==> config.mk <==
export PLATFORM = ihp-sg13g2
export DESIGN_NAME = mat_stream_sequencer
export DESIGN_NICKNAME = d
export VERILOG_FILES = /design/src/rtl/mat_stream_sequencer.sv
export SDC_FILE = /design/constraint.sdc
export NUM_CORES = 2
export LEC_CHECK = 0
export BUFFER_PORTS_ARGS = -buffer_cell sg13g2_buf_2
export CELL_PAD_IN_SITES_DETAIL_PLACEMENT = 0
export CELL_PAD_IN_SITES_GLOBAL_PLACEMENT = 1
export CORE_MARGIN = 17
export CORE_UTILIZATION = 30
export DETAILED_ROUTE_END_ITERATION = 12
export PLACE_DENSITY_LB_ADDON = 0.1
export SLEW_MARGIN = 10
export SYNTH_ARGS = -nofsm -noshare
export SYNTH_HDL_FRONTEND = slang
export SYNTH_SLANG_ARGS = --single-unit
==> constraint.sdc <==
create_clock -name clock -period 4.8 [get_ports clock]
set_input_delay 0 -clock clock [delete_from_list [all_inputs] [get_ports clock]]
set_output_delay 0 -clock clock [all_outputs]
set_load 0.01 [all_outputs]
==> src/rtl/mat_stream_sequencer.sv <==
// Streams elementwise matrix operands into a lane-parallel ALU and drains results via a credit FIFO.
// Optional MAT_SEQ_PERF_EN adds busy/stall performance counters.
module mat_stream_sequencer #(
    parameter int DATA_WIDTH = 32,
    parameter int LANES      = 4,
    parameter int ADDR_WIDTH = 16,
    parameter int DIM_WIDTH  = 16,
    parameter int FIFO_DEPTH = 8,
    parameter logic [ADDR_WIDTH-1:0] A_BASE   = '0,
    parameter logic [ADDR_WIDTH-1:0] B_BASE   = 16'h4000,
    parameter logic [ADDR_WIDTH-1:0] RES_BASE = 16'h8000
) (
    input  logic                        clock,
    input  logic                        reset_n,
    input  logic                        cmd_valid,
    output logic                        cmd_ready,
    input  logic [2:0]                  cmd_op,
    input  logic [DIM_WIDTH-1:0]        cmd_dim1,
    input  logic [DIM_WIDTH-1:0]        cmd_dim2,
    input  logic [DATA_WIDTH-1:0]       cmd_scalar,
    output logic                        rd_en_a,
    output logic                        rd_en_b,
    output logic [ADDR_WIDTH-1:0]       rd_addr,
    output logic [ADDR_WIDTH-1:0]       rd_addr_a,
    output logic [ADDR_WIDTH-1:0]       rd_addr_b,
    input  logic [DATA_WIDTH*LANES-1:0] rd_data_a,
    input  logic [DATA_WIDTH*LANES-1:0] rd_data_b,
    output logic                        alu_valid,
    output logic [2:0]                  alu_op,
    output logic [DATA_WIDTH*LANES-1:0] alu_a,
    output logic [DATA_WIDTH*LANES-1:0] alu_b,
    input  logic                        res_valid,
    input  logic [DATA_WIDTH*LANES-1:0] res_data,
    output logic                        wr_en,
    input  logic                        wr_ready,
    output logic [ADDR_WIDTH-1:0]       wr_addr,
    output logic [DATA_WIDTH*LANES-1:0] wr_data,
    output logic [LANES-1:0]            wr_mask,
    output logic                        busy,
    output logic                        done,
    output logic                        err
`ifdef MAT_SEQ_PERF_EN
    ,
    output logic [31:0]                 perf_cycles,
    output logic [31:0]                 perf_stall
`endif
);
    localparam int WW = DATA_WIDTH * LANES;
    localparam int EW = 2 * DIM_WIDTH;
    localparam int CW = $clog2(FIFO_DEPTH) + 1;
    localparam int PW = $clog2(FIFO_DEPTH);
    localparam int LW = $clog2(LANES) + 1;

    typedef enum logic [1:0] {IDLE, ISSUE, DRAIN, DONE} state_t;
    state_t state, state_d;

    logic [2:0]            op;
    logic [DATA_WIDTH-1:0] scalar;
    logic [EW-1:0]         words, issued, written;
    logic [LW-1:0]         tail;
    logic [CW-1:0]         credits, count, inflight;
    logic [PW-1:0]         wp, rp;
    logic [WW-1:0]         fifo [FIFO_DEPTH];
    logic                  alu_v, err_q;

    logic [EW-1:0]         elems, words_c;
    logic [LW-1:0]         tail_c;
    logic                  accept, legal, issue, pop, push, last;
    logic [ADDR_WIDTH-1:0] rd_off;

    assign elems   = {{DIM_WIDTH{1'b0}}, cmd_dim1} * {{DIM_WIDTH{1'b0}}, cmd_dim2};
    assign words_c = elems / EW'(LANES) + EW'(elems % EW'(LANES) != '0);
    assign tail_c  = LW'(elems % EW'(LANES));
    assign accept  = cmd_valid && cmd_ready;
    assign legal   = cmd_op <= 3'd4;
    assign issue   = (state == ISSUE) && (credits != '0) && (issued < words);
    assign pop     = wr_en && wr_ready;
    // Words issued but not yet returned by the ALU.
    assign inflight = CW'(FIFO_DEPTH) - credits - count;
    assign push    = res_valid && (inflight != '0);
    assign last    = written == words - EW'(1);
    assign rd_off  = issued[ADDR_WIDTH-1:0];

    always_ff @(posedge clock or negedge reset_n) begin
        if (!reset_n) state <= IDLE;
        else          state <= state_d;
    end

    always_comb begin
        state_d = state;
        unique case (state)
            IDLE:  if (accept && legal) state_d = (words_c == '0) ? DONE : ISSUE;
            ISSUE: if (issued == words) state_d = DRAIN;
            DRAIN: if (written == words) state_d = DONE;
            DONE:  state_d = IDLE;
            default: state_d = IDLE;
        endcase
    end

    always_ff @(posedge clock or negedge reset_n) begin
        if (!reset_n) begin
            op      <= '0;
            scalar  <= '0;
            words   <= '0;
            tail    <= '0;
            issued  <= '0;
            written <= '0;
            credits <= CW'(FIFO_DEPTH);
            count   <= '0;
            wp      <= '0;
            rp      <= '0;
            alu_v   <= 1'b0;
            err_q   <= 1'b0;
        end else begin
            err_q <= accept && !legal;
            alu_v <= issue;
            if (accept) begin
                op      <= cmd_op;
                scalar  <= cmd_scalar;
                words   <= legal ? words_c : '0;
                tail    <= tail_c;
                issued  <= '0;
                written <= '0;
            end else begin
                if (issue) issued  <= issued + EW'(1);
                if (pop)   written <= written + EW'(1);
            end
            credits <= credits - CW'(issue) + CW'(pop);
            count   <= count + CW'(push) - CW'(pop);
            if (push) wp <= wp + PW'(1);
            if (pop)  rp <= rp + PW'(1);
        end
    end

    always_ff @(posedge clock) begin
        if (push) fifo[wp] <= res_data;
    end

    // A result with nothing outstanding is a protocol error and is dropped.
    always @(posedge clock) begin
        if (reset_n) assert (!(res_valid && inflight == '0));
    end

    assign cmd_ready = state == IDLE;
    assign busy      = state != IDLE;
    assign done      = state == DONE;
    assign err       = err_q;
    assign rd_en_a   = issue;
    assign rd_en_b   = issue && (op == 3'd0);
    assign rd_addr   = issue ? rd_off : '0;
    assign rd_addr_a = issue ? A_BASE + rd_off : '0;
    assign rd_addr_b = rd_en_b ? B_BASE + rd_off : '0;
    assign alu_valid = alu_v;
    assign alu_op    = op;
    assign alu_a     = alu_v ? rd_data_a : '0;
    assign alu_b     = !alu_v ? '0 :
                       (op == 3'd0) ? rd_data_b : {LANES{scalar}};
    assign wr_en     = count != '0;
    assign wr_addr   = wr_en ? RES_BASE + written[ADDR_WIDTH-1:0] : '0;
    assign wr_data   = wr_en ? fifo[rp] : '0;
    assign wr_mask   = !wr_en ? '0 :
                       (last && tail != '0) ? ~({LANES{1'b1}} << tail) : '1;

`ifdef MAT_SEQ_PERF_EN
    always_ff @(posedge clock or negedge reset_n) begin
        if (!reset_n) begin
            perf_cycles <= '0;
            perf_stall  <= '0;
        end else if (accept) begin
            perf_cycles <= '0;
            perf_stall  <= '0;
        end else begin
            if (busy && !(&perf_cycles)) perf_cycles <= perf_cycles + 32'd1;
            if ((state == ISSUE) && ((credits == '0) || (wr_en && !wr_ready))
                && !(&perf_stall))
                perf_stall <= perf_stall + 32'd1;
        end
    end
`endif
endmodule
==> flow_summary.json <==
{
  "postRouteAntennaNets": 0,
  "critPathMaxStageDelay_ns": 0.27,
  "utilization": 0.3652,
  "r2r_start": "count[1]$_DFF_PN0_",
  "ir_worst_vdd_v": 0.02951,
  "path_common_cell": "o21ai_1",
  "hpwl_um": 272400,
  "slew_headroom": 0.6504,
  "min_period_ns": 4.303,
  "dp_cells": 8695,
  "finalWirelength_um": 339100,
  "critPathKind": "in -> reg",
  "instances_no_fill": 9182,
  "timing.final.crit_share": 0.8965,
  "synthTopCellsByArea": "dfrbpq_1 (44%), mux2_1 (15%), mux4_1 (7.5%)",
  "drv_fanout": 2,
  "syn_area_per_cell_um2": 18.64,
  "synthCells": 6948,
  "yosysTopAreaCell": "dfrbpq_1",
  "worstPathArrival_ns": 4.62,
  "yosysTopAreaCellShare": 0.4437,
  "endpoint_kind": "register",
  "numPortBuffers": 918,
  "grt_antenna_before_repair": 33,
  "wl_metal2_um": 173100,
  "synth_seq_cells": 1173,
  "grt_pass1_wl_um": 481600,
  "rows": 173,
  "place.gp.congestion": 0.5998,
  "core_mm2": 0.4294,
  "nNetsFinal": 9617,
  "syn-cell-area_mm2": 0.1295,
  "hold_viol_final": 0,
  "r2r_slack_ns": 0.70,
  "io_pins": 919,
  "die_area_mm2": 0.4776,
  "n_tap_cell": 0,
  "dr_wl_metal3_um": 161700,
  "hold_path_depth": 5,
  "status": "finished with violations",
  "start_util": 0.3016,
  "grt.total_usage": 0.08827,
  "post_dp_cell_area_mm2": 0.1429,
  "hp-class": "in -> reg",
  "rr_worst_depth": 24,
  "finalPower_mw": 52.83,
  "numCtsBuffers": 197,
  "path_clk_slew_ns": 0.02,
  "cts_tree": "built",
  "worstReg2RegEnd": "written[31]$_DFFE_PN0P_",
  "vias_per_cell": 5.904,
  "cts_buffer_depth": 4,
  "yosys.cell_types.count": 37,
  "overflow": 0,
  "powerDensity_mw_per_mm2": 336.9,
  "yosysSeqAreaShare": 0.4437,
  "hold_start": "cmd_dim1[14]",
  "startpoint_type": "input pin",
  "cts.htree.levels": 5,
  "cts_root_buf": "buf_16",
  "drc": 0,
  "fin_area_mm2": 0.1568,
  "yosysWarnings": 1,
  "finalSetupViolCount": 0,
  "dieHeight_um": 691.1,
  "clock-sinks": 1173,
  "drive_above_1_share": 0.1335,
  "fmax_ghz": 0.2324,
  "timing.max_cap.violations": 0,
  "drt_iter0_drc": 2266,
  "leakage_nw": 18030,
  "clock_latency_ns": 0.45,
  "crit_required_ns": 5.11,
  "wire_per_inst_um": 36.93,
  "violations": "fanout limit",
  "first_pass_iters": 5,
  "slew_viol_final": 0,
  "die_w_um": 691.1,
  "crit_fanout": 8,
  "vias": 54210,
  "dr_wl_metal4_um": 4100,
  "crit_slowest_cell": "nor4_1",
  "worst_pin_slew_ns": 0.8767,
  "ys.flop_type": "dfrbpq_1",
  "grt_pass1_vias": 58390,
  "skew_ns": 0.03412,
  "highest_layer": "Metal5",
  "hold_end": "words[29]$_DFFE_PN0P_",
  "syn_to_final_growth_pct": 21.09,
  "grt_max_degree": 17
}
-- power by group --
part           internal [mW]  switching, mW
logic                   11.0           10.8
clock network           6.38           3.26
registers               19.6           1.73
-- flip-flops by register name (all words and copies together), names as in the netlist, 2 cells and up --
signal	count
fifo	1024
issued	32
scalar	32
written	32
words	30
count	4
credits	4
alu_op	3
rp	3
wp	3
state	2
tail	2
-- stage by stage --
stage	setup TNS (ns)	setup WS, ns	hold slack, ns
6_report	0	0.4967	0.09499
3_5_place_dp	0	0.1111	0.1915
2_1_floorplan	0	0.7856	0.07548
4_1_cts	0	0.06161	0.001293
3_3_place_gp	0	0.1563	0.1916
5_1_grt	-0.006031	-0.006031	0.01161
-- logic make-up (layout without fill, tap and decap cells) --
group | count (synthesis) | in the layout | synth area share
xor gates and xnor gates | 605 | 605 | 0.06781
and+or+nand+nor | 1947 | 1947 | 0.1294
other | 1 | 1032 | 0.00005604
muxes | 1331 | 1331 | 0.2259
buffers and inverters | 989 | 2192 | 0.06468
DFF | 1173 | 1173 | 0.4437
AOI/OAI and AO/OA | 902 | 902 | 0.06846
-- area by class of cell --
cell class / count / area (um2)
clock buffer: 211 / 9549
fill: 26950 / 272600
timing repair buffer: 1883 / 18100
multi-input combinational: 4785 / 63710
antenna: 8 / 43.55
inverter: 97 / 528.0
tie: 1024 / 7432
clock inverter: 1 / 7.258
sequential: 1173 / 57460
-- Yosys cell counts, drive strengths merged (80+ instances only) --
library cell and instances:
dfrbpq 1173, or2 80, inv 97, xor2 190
nand3 83, mux4 256, nand2 571, nand2b 211
buf 892, and2 283, xnor2 415, mux2 1075
o21ai 276, a22oi 82, a21oi 421, nor2 248
nor2b 212
-- worst max-delay path by stage --
| stage | depth (start not counted) | endpoint | startpoint | slack, ns |
|---|---|---|---|---|
| floorplan | 35 | words[29]$_DFFE_PN0P_ | cmd_dim2[3] | 0.79 |
| global placement | 30 | words[28]$_DFFE_PN0P_ | cmd_dim1[8] | 0.16 |
| detailed placement | 29 | state[1]$_DFFE_PN0P_ | cmd_dim1[7] | 0.11 |
| CTS | 26 | wr_mask[2] | words[2]$_DFFE_PN0P_ | 0.06 |
| global route | 29 | state[1]$_DFFE_PN0P_ | cmd_dim1[7] | -0.006 |
| finish | 29 | state[1]$_DFFE_PN0P_ | cmd_dim1[6] | 0.50 |
-- placed cells by master, fill, tap and decap left out, drive strengths merged --
master       netlist  final
nor3              74     74
and2             283    283
a221oi            44     44
antennanp          0      8
and4              15     15
mux4             256    256
nand3             83     83
nand2b           211    211
inv               97     98
xnor2            415    415
dlygate4sd3        0    261
a21oi            421    421
dfrbpq          1173   1173
o21ai            276    276
buf              892   1833
or3               24     24
and3              28     28
nand3b            15     15
nand4             70     70
a22oi             82     82
or2               80     80
nand2            571    571
nor2b            212    212
nor2             248    248
nor4              31     31
xor2             190    190
mux2            1075   1075
tiehi              1   1024
a21o              79     79
or4                2      2
-- layer usage --
metal,track usage,up-vias
Metal4,0.0005977,31
Metal1,-,28320
Metal3,0.1536,604
Metal2,0.2028,25260
Metal5,0,-
-- timing repair --
action | CTS | global route
endpoints found under the setup margin | 3 | 4
hold buffers | 261 | 0
resized for setup | 2 | 5
hold endpoints to repair | 1113 | 0
setup buffers | 0 | 6
pin swaps | 0 | 2
-- worst max-delay path: cells and delay by family --
family,cells,cell delay (ns)
AND/OR/NAND/NOR,10,1.52
AO/OA/AOI/OAI,10,1.59
buffers and inverters,5,0.65
XOR/XNOR,4,0.86
(Power assumes the default switching activity.)
